### src/rtl/alu_issue_stage.sv
// Issue stage around the combinational 32-bit ALU: buffers operations in a small FIFO,
// feeds the head to the ALU and holds the result in a valid/ready output register.
module alu_issue_stage #(
  parameter int DEPTH = 2,
  parameter int CNT_W = 8
) (
  input  logic             clk,
  input  logic             reset,
  input  logic             in_valid,
  output logic             in_ready,
  input  logic [2:0]       in_f,
  input  logic [31:0]      in_a,
  input  logic [31:0]      in_b,
  output logic [2:0]       alu_f,
  output logic [31:0]      alu_a,
  output logic [31:0]      alu_b,
  input  logic [31:0]      alu_y,
  input  logic             alu_zero,
  output logic             out_valid,
  input  logic             out_ready,
  output logic [31:0]      out_y,
  output logic             out_zero,
  output logic             out_illegal,
  output logic [CNT_W-1:0] op_count
);

  localparam int PTR_W  = (DEPTH > 1) ? $clog2(DEPTH) : 1;
  localparam int FCNT_W = $clog2(DEPTH + 1);
  localparam logic [2:0] F_UNUSED = 3'b011;

  typedef enum logic {
    S_EMPTY = 1'b0,
    S_FULL  = 1'b1
  } state_t;

  state_t r_state;
  state_t w_state_next;

  logic [2:0]        r_mem_f [DEPTH];
  logic [31:0]       r_mem_a [DEPTH];
  logic [31:0]       r_mem_b [DEPTH];
  logic [PTR_W-1:0]  r_wr_ptr;
  logic [PTR_W-1:0]  r_rd_ptr;
  logic [FCNT_W-1:0] r_count;

  logic [31:0]       r_out_y;
  logic              r_out_zero;
  logic              r_out_illegal;
  logic [CNT_W-1:0]  r_op_count;

  logic w_empty;
  logic w_full;
  logic w_push;
  logic w_issue;
  logic w_out_hs;

  assign w_empty  = (r_count == '0);
  assign w_full   = (r_count == FCNT_W'(DEPTH));
  // in_ready comes from the FIFO count only, so a full FIFO refuses even on a same-cycle pop.
  assign in_ready = !w_full;
  assign w_push   = in_valid && !w_full;

  always_ff @(posedge clk or negedge reset) begin
    if (!reset) begin
      r_state <= S_EMPTY;
    end else begin
      r_state <= w_state_next;
    end
  end

  always_comb begin
    w_state_next = r_state;
    w_issue      = 1'b0;
    out_valid    = (r_state == S_FULL);
    w_out_hs     = (r_state == S_FULL) && out_ready;
    case (r_state)
      S_EMPTY: begin
        if (!w_empty) begin
          w_issue      = 1'b1;
          w_state_next = S_FULL;
        end
      end
      S_FULL: begin
        if (out_ready) begin
          if (!w_empty) begin
            w_issue = 1'b1;
          end else begin
            w_state_next = S_EMPTY;
          end
        end
      end
      default: w_state_next = S_EMPTY;
    endcase
  end

  always_ff @(posedge clk or negedge reset) begin
    if (!reset) begin
      r_wr_ptr <= '0;
      r_rd_ptr <= '0;
      r_count  <= '0;
    end else begin
      if (w_push) begin
        r_wr_ptr <= r_wr_ptr + 1'b1;
      end
      if (w_issue) begin
        r_rd_ptr <= r_rd_ptr + 1'b1;
      end
      case ({w_push, w_issue})
        2'b10:   r_count <= r_count + 1'b1;
        2'b01:   r_count <= r_count - 1'b1;
        default: r_count <= r_count;
      endcase
    end
  end

  // Entry storage carries no reset: the pointers and count alone define what is valid.
  for (genvar gi = 0; gi < DEPTH; gi++) begin : g_entry
    always_ff @(posedge clk) begin
      if (w_push && (r_wr_ptr == PTR_W'(gi))) begin
        r_mem_f[gi] <= in_f;
        r_mem_a[gi] <= in_a;
        r_mem_b[gi] <= in_b;
      end
    end
  end

  assign alu_f = w_empty ? 3'b000 : r_mem_f[r_rd_ptr];
  assign alu_a = w_empty ? 32'h0  : r_mem_a[r_rd_ptr];
  assign alu_b = w_empty ? 32'h0  : r_mem_b[r_rd_ptr];

  always_ff @(posedge clk or negedge reset) begin
    if (!reset) begin
      r_out_y       <= '0;
      r_out_zero    <= 1'b0;
      r_out_illegal <= 1'b0;
    end else if (w_issue) begin
      r_out_y       <= alu_y;
      r_out_zero    <= alu_zero;
      r_out_illegal <= (alu_f == F_UNUSED);
    end
  end

  always_ff @(posedge clk or negedge reset) begin
    if (!reset) begin
      r_op_count <= '0;
    end else if (w_out_hs) begin
      r_op_count <= r_op_count + 1'b1;
    end
  end

  assign out_y       = r_out_y;
  assign out_zero    = r_out_zero;
  assign out_illegal = r_out_illegal;
  assign op_count    = r_op_count;

endmodule

### config.mk
export PLATFORM = asap7
export DESIGN_NAME = alu_issue_stage
export DESIGN_NICKNAME = d
export VERILOG_FILES = /design/src/rtl/alu_issue_stage.sv
export SDC_FILE = /design/constraint.sdc
export NUM_CORES = 1
export LEC_CHECK = 0
export BUFFER_PORTS_ARGS = -buffer_cell BUFx2_ASAP7_75t_R
export CAP_MARGIN = 20
export CORE_MARGIN = 2
export CORE_UTILIZATION = 50
export CORNER = TC
export DETAILED_ROUTE_END_ITERATION = 10
export GPL_ROUTABILITY_DRIVEN = 0
export PLACE_DENSITY = 0.76
export SLEW_MARGIN = 20
export SYNTH_ARGS = -nofsm -noshare
export SYNTH_HDL_FRONTEND = slang
export SYNTH_SLANG_ARGS = --single-unit
### constraint.sdc
# times in ps, capacitances in fF
create_clock -name clk -period 330 [get_ports clk]
set_input_delay 33 -clock clk [delete_from_list [all_inputs] [get_ports clk]]
set_output_delay 33 -clock clk [all_outputs]
set_load 10 [all_outputs]
### asap7_excerpts/config.mk
# From asap7/config.mk (excerpt)
# The design's config.mk overrides what is set with ?=.
export DONT_USE_CELLS          = *x1p*_ASAP7* *xp*_ASAP7*
export DONT_USE_CELLS          += SDF* ICG*
export IO_PLACER_H             ?= M4
export IO_PLACER_V             ?= M5
export PLACE_DENSITY ?= 0.60
export MIN_ROUTING_LAYER       ?= M2
export MIN_CLK_ROUTING_LAYER   ?= M4
export MAX_ROUTING_LAYER       ?= M7
### asap7_excerpts/tech.lef
# From asap7/lef/asap7_tech_1x_201209.lef (excerpt)
LAYER M1
  TYPE ROUTING ;
  DIRECTION VERTICAL ;
  PITCH 0.036 ;
  WIDTH 0.018 ;
END M1
LAYER M2
  TYPE ROUTING ;
  DIRECTION HORIZONTAL ;
  WIDTH 0.018 ;
  PITCH 0.045 0.036 ;
END M2
LAYER M3
  TYPE ROUTING ;
  DIRECTION VERTICAL ;
  PITCH 0.036 ;
  WIDTH 0.018 ;
END M3
LAYER M4
  TYPE ROUTING ;
  DIRECTION HORIZONTAL ;
  PITCH 0.048 ;
  WIDTH 0.024 ;
END M4
LAYER M5
  TYPE ROUTING ;
  DIRECTION VERTICAL ;
  PITCH 0.048 ;
  WIDTH 0.024 ;
END M5
LAYER M6
  TYPE ROUTING ;
  DIRECTION HORIZONTAL ;
  PITCH 0.064 ;
  WIDTH 0.032 ;
END M6
LAYER M7
  TYPE ROUTING ;
  DIRECTION VERTICAL ;
  PITCH 0.064 ;
  WIDTH 0.032 ;
  TYPE ROUTING ;
  DIRECTION VERTICAL ;
END M7
# From asap7/lef/asap7sc7p5t_28_R_1x_220121a.lef (excerpt)
SITE asap7sc7p5t
  CLASS CORE ;
  SIZE 0.054 BY 0.270 ;
END asap7sc7p5t
### asap7_excerpts/setRC.tcl
# From asap7/setRC.tcl (excerpt)
# kohm/um and fF/um, for estimates until the routed wires are extracted.
set_layer_rc -layer M2 -resistance 4.62311E-02 -capacitance 1.84542E-01
set_layer_rc -layer M3 -resistance 3.63251E-02 -capacitance 1.53955E-01
set_layer_rc -layer M4 -resistance 2.03083E-02 -capacitance 1.89434E-01
set_layer_rc -layer M5 -resistance 1.93005E-02 -capacitance 1.71593E-01
set_layer_rc -layer M6 -resistance 1.18619E-02 -capacitance 1.76146E-01
set_layer_rc -layer M7 -resistance 1.25311E-02 -capacitance 1.47030E-01
set_wire_rc -signal -resistance 3.23151E-02 -capacitance 1.73323E-01
set_wire_rc -clock -resistance 5.13971E-02 -capacitance 1.44549E-01
### asap7_excerpts/cells.lib
/* Parts of the Liberty data used for synthesis and timing (excerpt, values as in the source). It
   holds, for a selection of cell families, the type with the most instances after synthesis of run
   1. It also covers part of the worst setup path after layout of run 1. Some of that path's arcs
   have their delay table, with only the index points near the path's slews and loads. Where several
   tables fit an arc's edges, the slowest sets its delay; tables that set no delay on this path are
   left out. Further tables are examples, with their first few index points only. All files have the
   units and conditions of the first. Everything else is left out. */
/* asap7/lib/NLDM/asap7sc7p5t_AO_RVT_TT_nldm_211120.lib.gz */
library (asap7sc7p5t_AO_RVT_TT_nldm_211120) {
  delay_model : table_lookup;
  capacitive_load_unit (1,ff);
  leakage_power_unit : "1pW";
  time_unit : "1ps";
  voltage_unit : "1V";
  nom_temperature : 25;
  nom_voltage : 0.7;
  operating_conditions (PVT_0P7V_25C) {
    process : 1;
    temperature : 25;
    voltage : 0.7;
  }
  power_lut_template (power_template_7x7_x1) {
    variable_1 : input_transition_time;
    variable_2 : total_output_net_capacitance;
  }
  cell (AO21x1_ASAP7_75t_R) {
    area : 0.08748;
    leakage_power () {
      value : 121.333;
    }
    pin (Y) {
      direction : output;
      function : "(A1 * A2) + (B)";
      max_capacitance : 46.08;
      internal_power () {
        related_pin : "B";
        when : "(!A1 * !A2)";
        rise_power (power_template_7x7_x1) {
          index_1 ("5, 10, 20");
          index_2 ("0.72, 1.44, 2.88");
          values ( \
            "0.101072, 0.105126, 0.108445", \
            "0.096912, 0.100737, 0.104178", \
            "0.092836, 0.0960597, 0.100402" \
          );
        }
      }
    }
    pin (A1) {
      direction : input;
      capacitance : 0.556025;
    }
    pin (A2) {
      direction : input;
      capacitance : 0.57002;
    }
    pin (B) {
      direction : input;
      capacitance : 0.570737;
    }
  }
}
/* asap7/lib/NLDM/asap7sc7p5t_INVBUF_RVT_TT_nldm_220122.lib.gz */
library (asap7sc7p5t_INVBUF_RVT_TT_nldm_211120) {
  lu_table_template (delay_template_7x7_x1) {
    variable_1 : input_net_transition;
    variable_2 : total_output_net_capacitance;
  }
  cell (BUFx6f_ASAP7_75t_R) {
    area : 0.1458;
    pin (Y) {
      direction : output;
      function : "A";
      max_capacitance : 184.32;
      timing () {
        related_pin : "A";
        timing_sense : positive_unate;
        timing_type : combinational;
        cell_fall (delay_template_7x7_x1) {
          index_1 ("20, 40");
          index_2 ("5.76, 11.52");
          values ( \
            "23.4789, 27.2467", \
            "29.6023, 33.501" \
          );
        }
      }
    }
    pin (A) {
      direction : input;
      capacitance : 1.20287;
    }
  }
  cell (INVx1_ASAP7_75t_R) {
    area : 0.04374;
    leakage_power () {
      value : 51.1588;
    }
    pin (Y) {
      direction : output;
      function : "!A";
      max_capacitance : 46.08;
    }
    pin (A) {
      direction : input;
      capacitance : 0.619928;
    }
  }
}
/* asap7/lib/NLDM/asap7sc7p5t_OA_RVT_TT_nldm_211120.lib.gz */
library (asap7sc7p5t_OA_RVT_TT_nldm_211120) {
  lu_table_template (delay_template_7x7_x1) {
    variable_1 : input_net_transition;
    variable_2 : total_output_net_capacitance;
  }
  cell (OA211x2_ASAP7_75t_R) {
    area : 0.11664;
    pin (Y) {
      direction : output;
      function : "(A1 * B * C) + (A2 * B * C)";
      max_capacitance : 92.16;
      timing () {
        related_pin : "C";
        timing_sense : positive_unate;
        timing_type : combinational;
        when : "(A1 * !A2 * B)";
        cell_rise (delay_template_7x7_x1) {
          index_1 ("20, 40");
          index_2 ("1.44, 2.88, 5.76");
          values ( \
            "30.1584, 34.3029, 41.2192", \
            "33.4002, 37.5604, 44.5144" \
          );
        }
      }
    }
    pin (A1) {
      direction : input;
      capacitance : 0.488092;
    }
    pin (A2) {
      direction : input;
      capacitance : 0.516908;
    }
    pin (B) {
      direction : input;
      capacitance : 0.393812;
    }
    pin (C) {
      direction : input;
      capacitance : 0.404454;
    }
  }
}
/* asap7/lib/NLDM/asap7sc7p5t_SEQ_RVT_TT_nldm_220123.lib */
library (asap7sc7p5t_SEQ_RVT_TT_nldm_220123) {
  lu_table_template (delay_template_7x7) {
    variable_1 : input_net_transition;
    variable_2 : total_output_net_capacitance;
  }
  power_lut_template (passive_power_template_7x1) {
    variable_1 : input_transition_time;
  }
  cell (DFFASRHQNx1_ASAP7_75t_R) {
    area : 0.37908;
    pin (QN) {
      direction : output;
      function : "IQN";
      max_capacitance : 46.08;
      timing () {
        related_pin : "CLK";
        timing_sense : non_unate;
        timing_type : rising_edge;
        cell_fall (delay_template_7x7) {
          index_1 ("10, 20");
          index_2 ("1.44, 2.88");
          values ( \
            "59.8579, 68.9454", \
            "63.2169, 72.3062" \
          );
        }
      }
    }
    pin (CLK) {
      direction : input;
      capacitance : 0.462899;
    }
    pin (D) {
      direction : input;
      capacitance : 0.561679;
    }
    pin (RESETN) {
      direction : input;
      capacitance : 0.73979;
    }
    pin (SETN) {
      direction : input;
      capacitance : 1.07945;
    }
    ff (IQN,IQNN) {
      clear : "!SETN";
      clocked_on : "CLK";
      next_state : "!D";
      preset : "!RESETN";
    }
  }
  cell (DFFHQNx1_ASAP7_75t_R) {
    area : 0.2916;
    leakage_power () {
      value : 229.737;
    }
    pin (QN) {
      direction : output;
      function : "IQN";
      max_capacitance : 46.08;
    }
    pin (CLK) {
      direction : input;
      capacitance : 0.474736;
      internal_power () {
        when : "(!D * !QN)";
        fall_power (passive_power_template_7x1) {
          index_1 ("5, 10, 20");
          values ( \
            "0.573837, 0.570405, 0.564506" \
          );
        }
      }
    }
    pin (D) {
      direction : input;
      capacitance : 0.558822;
    }
    ff (IQN,IQNN) {
      clocked_on : "CLK";
      next_state : "!D";
    }
  }
}
/* asap7/lib/NLDM/asap7sc7p5t_SIMPLE_RVT_TT_nldm_211120.lib.gz */
library (asap7sc7p5t_SIMPLE_RVT_TT_nldm_211120) {
  lu_table_template (delay_template_7x7_x1) {
    variable_1 : input_net_transition;
    variable_2 : total_output_net_capacitance;
  }
  cell (NAND2x1_ASAP7_75t_R) {
    area : 0.08748;
    pin (Y) {
      direction : output;
      function : "(!A) + (!B)";
      max_capacitance : 46.08;
      timing () {
        related_pin : "A";
        timing_sense : negative_unate;
        timing_type : combinational;
        cell_rise (delay_template_7x7_x1) {
          index_1 ("40, 80");
          index_2 ("0.72, 1.44");
          values ( \
            "21.3315, 25.3203", \
            "29.1912, 34.8475" \
          );
        }
      }
    }
    pin (A) {
      direction : input;
      capacitance : 0.990183;
    }
    pin (B) {
      direction : input;
      capacitance : 0.990331;
    }
  }
  cell (NOR2x1_ASAP7_75t_R) {
    area : 0.08748;
    leakage_power () {
      value : 82.0628;
    }
    pin (Y) {
      direction : output;
      function : "(!A * !B)";
      max_capacitance : 46.08;
    }
    pin (A) {
      direction : input;
      capacitance : 1.00136;
    }
    pin (B) {
      direction : input;
      capacitance : 1.01718;
    }
  }
}
# Cells and area after synthesis of run 1, for the excerpt's cell types
# cell_type count area_um2
set synth_cells_by_type {}
lappend synth_cells_by_type {AO21x1 169 14.784}
lappend synth_cells_by_type {NOR2x1 138 12.072}
lappend synth_cells_by_type {DFFHQNx1 134 39.074}
lappend synth_cells_by_type {INVx1 113 4.943}
lappend synth_cells_by_type {NAND2x1 69 6.036}
lappend synth_cells_by_type {OA211x2 68 7.932}
lappend synth_cells_by_type {DFFASRHQNx1 47 17.817}
lappend synth_cells_by_type {BUFx6f 2 0.292}
lappend synth_cells_by_type {{types not in the excerpt (16)} 123 11.110}
lappend synth_cells_by_type {{all cells} 863 114.059}

# Slew, load and delay along the final worst setup path of run 1
# With extracted wires. A load is pins plus wire; the timer also models wire resistance, so a delay can differ from the table's value at that load.
dict set report layout_launch {
  path_kind {register to output}
  launch_clk_at_ps 84.0
}
# cell_type arc edges wire_delay_in_ps input_slew_ps output_load_fF arc_delay_ps t_out_ps
set layout_arcs {}
lappend layout_arcs {DFFASRHQNx1 CLK->QN rise->fall 0.0 17.9 2.56 69.5 153.5}
lappend layout_arcs {BUFx6f A->Y fall->fall 0.2 36.4 10.91 31.0 184.6}
lappend layout_arcs {BUFx16f A->Y fall->fall 1.3 19.9 35.95 27.8 213.7}
lappend layout_arcs {NAND2x1 A->Y fall->rise 10.9 43.2 0.84 22.6 247.3}
lappend layout_arcs {OA211x2 C->Y rise->rise 0.1 22.1 1.78 31.4 278.8}
lappend layout_arcs {BUFx6f A->Y rise->rise 0.2 16.8 10.48 23.6 302.6}
dict set report layout_path_end {
  arrival_time_ps 304.5
  required_ps 297.0
  slack_ps -7.5
}

==> flow_summary.toml, run 1 <==
[floorplanning]
rows = 55
io_pins = 215
dieArea_sq_um = 365
die_x_microns = 19.1
initial_utilization = 0.512
coreArea_sq_um = 223
die_h_microns = 19.1

[routing]
drt_pass1_iterations = 3
drt_iter0_markers = 242
wl_per_cell_microns = 1.94
routed_via_density = 6.31
ant_nets = 0
wirelength_microns = 2890
route.vias.total = 9371
route.detailed.drc = 0

[placement]
dp_hpwl_microns = 1750
port-buffer-count = 214
placed_area_sq_um = 132
dp.cells = 1185
post-place-ws_ps = 60.4

[clocking]
h-tree-depth = 4
cts_root_buf = "BUFx4"
cts_tree = "built"
cts_made_buffers = 17
cts_sinks = 181
path_clk_slew_ps = 20
clkLatencyLatePin_ps = 84
cts_max_path_buffers = 2

[critical_path]
r2r_slack_ps = 28
reg2reg_from = "r_count[0]$_DFFE_PN0P_"
setup.worst_path.end_class = "output port"
reg2reg_depth = 7
worstPathArrival_ps = 304
critPathMaxFanout = 29
reg2reg_to = "r_mem_a[1][14]$_DFFE_PP_"
required_ps = 297
path_class = "register to output port"
cp-start-kind = "register"

[sta]
setup_violations = 30
hold_violations = 0
finalCritPeriodShare = 1.02
drv_slew = 0
fin_skew_ps = 5.36
worstMarginPinSlew_ps = 213
fin_crit_ps = 337
slew_headroom = 0.335
timing.hold.ws_ps = 5.28
fmax_ghz = 2.96
setup_tns_ps = -63.3
fin_ws_ps = -7.47
grt_setup_unrepaired = "true"

[grt]
grt_start_max_net_pins = 89
gr-total-overflow = 0
grtUsageTotal = 0.0862
grt_pass1_wl_microns = 4160
grt_pass1_vias = 8381

[yosys]
synth_top_area_share = 0.343
yosysMostFrequentCell = "AO21x1"
synth.avg_cell_area_sq_um = 0.132
synth_cell_types = 24
synth.area.top_cells = "DFFHQNx1 (34%), DFFASRHQNx1 (16%), AO21x1 (13%), NOR2x1 (11%), OA211x2 (7.0%)"
syn_inst = 863
ys_seq_elements = 181
yosys-top-cells-count = "AO21x1 (169), NOR2x1 (138), DFFHQNx1 (134)"
yosys_warnings = 1
synth_flop_cell = "DFFHQNx1"
synth-seq-area-share = 0.499
async_flop_share = 0.260
post-synth-top-area-cell = "DFFHQNx1"
syn_area_sq_um = 114

[outcome]
violations = "negative setup slack"
outcome = "finished, violations left"

[power]
powerDensity_mw_per_mm2 = 32100
max-vdd-ir-drop_v = 0.0107
power.static_leakage_nw = 132

[finish]
fill_cells = 962
num_antenna_cells = 0
multiInputGateArea_sq_um = 48.5
fin_cells = 1485
regArea_sq_um = 56.9
syn_to_final_growth_pct = 43.7
drive_gt1_frac = 0.485
fin_area_sq_um = 164
fin_nets = 1466

[job]
maxCapViolations = 0

[worst_hold_path]
whs_path_depth = 4
holdPathEnd = "r_mem_b[1][6]$_DFFE_PP_"
hp-start = "in_b[6]"
hold_class = "primary input to register"
worst max-delay path by stage:
stage,cells past startpoint,startpoint,endpoint,slack (ps)
floorplan,4,r_count[0]$_DFFE_PN0P_,alu_a[13],74
global placement,4,r_count[0]$_DFFE_PN0P_,alu_b[0],62
detailed placement,4,r_count[0]$_DFFE_PN0P_,alu_a[27],60
CTS,4,r_count[0]$_DFFE_PN0P_,alu_f[1],-5
global route,5,r_rd_ptr$_DFFE_PN0P_,alu_b[3],-17
finish,5,r_rd_ptr$_DFFE_PN0P_,alu_b[3],-7
layout make-up:
type,count,share of cell area
clock inverter,9,0.0117
multi-input combinational,506,0.296
tap,110,0.0196
inverter,115,0.0309
tie,47,0.0125
sequential,181,0.347
clock buffer,23,0.0307
timing repair buffer,494,0.251
where the power goes:
part | total [W] | internal (W) | leakage [nW] | switching [W]
sequential | 0.00147 | 0.00122 | 39.0 | 0.000246
combinational | 0.00318 | 0.00127 | 83.9 | 0.00191
clock | 0.000611 | 0.000341 | 9.06 | 0.000270
total | 0.00526 | 0.00283 | 132 | 0.00243
routing by layer:
metal,GRT usage,wire (microns),up-vias
M1,-,-,3701
M2,0.197,1050,4884
M3,0.164,1370,677
M4,0.0359,354,109
M5,0.0253,113,0
M6,0,0,0
M7,0,0,-
placed cells by master (no fill, tap or decap), types with 7 or more instances in the layout:
master       synthesis  final
INVx1              113    113
BUFx4f               0     15
BUFx2               33    405
OA211x2             68     68
TIEHIx1              1     47
XNOR2x2              7      7
AND2x2              37     36
DFFASRHQNx1         47     47
NOR2x1             138    138
BUFx6f               2     42
BUFx3               25     26
NAND2x1             69     47
BUFx10               0     19
NAND2x2              0     22
DFFHQNx1           134    134
AO21x1             169    169
what timing repair did:
item	4_1_cts	5_1_grt
setup buffers	4	2
endpoints found under the setup margin	66	66
cloned	1	3
hold buffers	203	55
endpoints found under the hold margin	218	86
gates resized for setup	43	146
pin swaps	0	15
critical path: stages, from the launching register on:
cell and delay (ps):
DFFASRHQNx1 69, BUFx6f 31, BUFx16f 28, NAND2x1 23
OA211x2 31, BUFx6f 24
per-stage QoR:
stage	utilization	power (W)
5_1_grt	0.735	0.00540
2_1_floorplan	-	0.00379
6_report	0.735	0.00526
3_5_place_dp	0.590	0.00423
4_1_cts	0.694	0.00497
3_3_place_gp	0.590	0.00422
registers in the layout, indices dropped and copies added, names as in the netlist:
name and count:
op_count 8, out_illegal 1, out_valid 1, out_y 32, out_zero 1, r_count 2, r_mem_a 64, r_mem_b 64
r_mem_f 6, r_rd_ptr 1, r_wr_ptr 1
cell families (layout without fill, tap and decap cells):
family,Yosys count,after routing,share of synthesized area
other cells,1,47,0.000383
xor+xnor,9,9,0.0129
compound gates,243,243,0.205
flops,181,181,0.499
buf+inv,175,641,0.0872
simple gates,254,254,0.195
No activity file was read; power rests on OpenSTA's default activity.
==> inputs of run 2 (changes only) <==
CORE_ASPECT_RATIO = 0.6   (was unset)
==> flow_summary.toml, run 2 (synthesis results as in run 1) <==
[sta]
fmax_ghz = 3.04
worstMarginPinSlew_ps = 199
fin_crit_ps = 329
grt_setup_unrepaired = "true"
setup_tns_ps = 0
setup_violations = 0
drv_slew = 0
slew_headroom = 0.377
finalCritPeriodShare = 0.998
hold_violations = 0
fin_skew_ps = 5.35

[critical_path]
required_ps = 297
path_class = "register to output port"
worstPathArrival_ps = 296
crit_chain = "BUFx6f -> BUFx10 -> NAND2x1 -> OA211x2 -> BUFx4f"
cp-start-kind = "register"
setup.worst_path.end_class = "output port"
critPathMaxStageDelay_ps = 59
critPathMaxFanout = 16
critPathSlowestCell = "DFFASRHQNx1"

[floorplanning]
initial_utilization = 0.517
die_x_microns = 23.5
rows = 42
die_h_microns = 15.7
io_pins = 215
coreArea_sq_um = 220
dieArea_sq_um = 369

[finish]
final_util = 0.730
mostFrequentLayoutCell = "BUFx2"
fin_nets = 1458
syn_to_final_growth_pct = 41.1
layout.cells.most_common_list = "BUFx2 (391), AO21x1 (169), NOR2x1 (138), DFFHQNx1 (134), INVx1 (115)"
fin_area_sq_um = 161
num_antenna_cells = 0
drive_gt1_frac = 0.488

[routing]
route.vias.total = 9498
route.detailed.drc = 0
drt_pass1_iterations = 4
wl_per_cell_microns = 2.05
m4_length_microns = 398
drt_iter0_markers = 341
wl_m2_microns = 1090
routed_via_density = 6.55
ant_nets = 0
m3_length_microns = 1320
wirelength_microns = 2970

[grt]
grtUsageTotal = 0.0910
gr-total-overflow = 0
grt_start_max_net_pins = 73
grt_pass1_wl_microns = 4390
grt_pass1_vias = 8366

[outcome]
outcome = "finished clean"

[power]
max-vdd-ir-drop_v = 0.0165
finalPower_w = 0.00517
power.static_leakage_nw = 130
powerDensity_mw_per_mm2 = 32100

[job]
maxCapViolations = 0

[clocking]
cts_tree = "built"
cts_root_buf = "BUFx4"
cts_max_path_buffers = 2
path_clk_slew_ps = 17
cts_made_buffers = 17
cts_sinks = 181
h-tree-depth = 4
clkLatencyLatePin_ps = 85

[placement]
dp_hpwl_microns = 1870
port-buffer-count = 214
placed_area_sq_um = 131

[worst_hold_path]
hold_class = "primary input to async pin"
run 2: cell count changes in the layout (fill, tap and decap cells not counted), moves of 3 or more:
| cell | delta |
|---|---|
| BUFx2 | -14 |
| BUFx3 | +11 |
| BUFx6f | -11 |
| NAND2x1 | -11 |
| NAND2x2 | +11 |
| BUFx4f | +8 |
| INVx3 | +6 |
| CKINVDCx6p67 | -3 |
| INVx6 | -3 |
run 2: what timing repair did:
| item | in CTS | in global routing |
|---|---|---|
| endpoints found under the hold margin | 219 | 51 |
| gates resized for setup | 103 | 83 |
| endpoints found under the setup margin | 67 | 67 |
| pin swaps | 0 | 34 |
| gates cloned | 2 | 3 |
| hold buffers | 205 | 37 |
| setup buffers | 3 | 11 |
run 2: layer usage:
layer  share of wire  vias up  GRT usage
M2              0.37     4939      0.206
M1                 -     3684          -
M3              0.45      714      0.165
M6                 0        0          0
M5             0.053        0     0.0299
M4              0.13      161     0.0466
M7                 0        -          0
run 2: area by class of cell:
cell class,count,area (sq um)
inverters,115,5.06
tie cells,47,2.06
fillers,1004,59.5
clock inverters,9,0.627
repair buffers,486,40.5
clock buffers,22,4.27
multi-input cells,506,49.2
well taps,84,2.45
flip-flops and latches,181,56.9
run 2: worst max-delay path: cells and delay by family, from the launching register on:
family	cells	cell delay, ps
flip-flops	1	59
AO/OA/AOI/OAI	1	41
AND/OR/NAND/NOR	1	12
buffers and inverters	3	91
run 2: path summary, 6_finish.rpt:
path / slack, ps / cells past startpoint / from / end
worst max-delay path: 0.6 / 5 / r_rd_ptr$_DFFE_PN0P_ / alu_f[1]
max in group asynchronous: 231 / 4 / reset / op_count[3]$_DFFE_PN0P_
worst max register to register: 33 / 7 / r_count[1]$_DFFE_PN0P_ / r_mem_a[0][26]$_DFFE_PP_
min in group clk: 5 / 4 / in_b[9] / r_mem_b[1][9]$_DFFE_PP_
worst min-delay path: 3 / 3 / reset / out_y[31]$_DFFE_PN0P_
worst min register to register: 67 / 2 / op_count[7]$_DFFE_PN0P_ / op_count[7]$_DFFE_PN0P_
run 2: report_power, final:
part / leakage [nW] / internal (W) / switching [W] / total [W]
registers: 39.0 / 0.00123 / 0.000252 / 0.00148
logic: 83.6 / 0.00126 / 0.00193 / 0.00318
clock network: 6.97 / 0.000276 / 0.000235 / 0.000511
total: 130 / 0.00276 / 0.00241 / 0.00517
run 2: metrics by stage:
| stage | setup WS, ps | hold WS (ps) | std cells |
|---|---|---|---|
| 6_report | 0.621 | 2.67 | 1450 |
| 5_1_grt | -10.6 | -0.282 | 1450 |
| 4_1_cts | -6.38 | 0.0685 | 1399 |
| 3_5_place_dp | 61.7 | 59.7 | 1158 |
| 3_3_place_gp | 62.3 | 59.5 | 1158 |
| 2_1_floorplan | 74.1 | 11.8 | 909 |
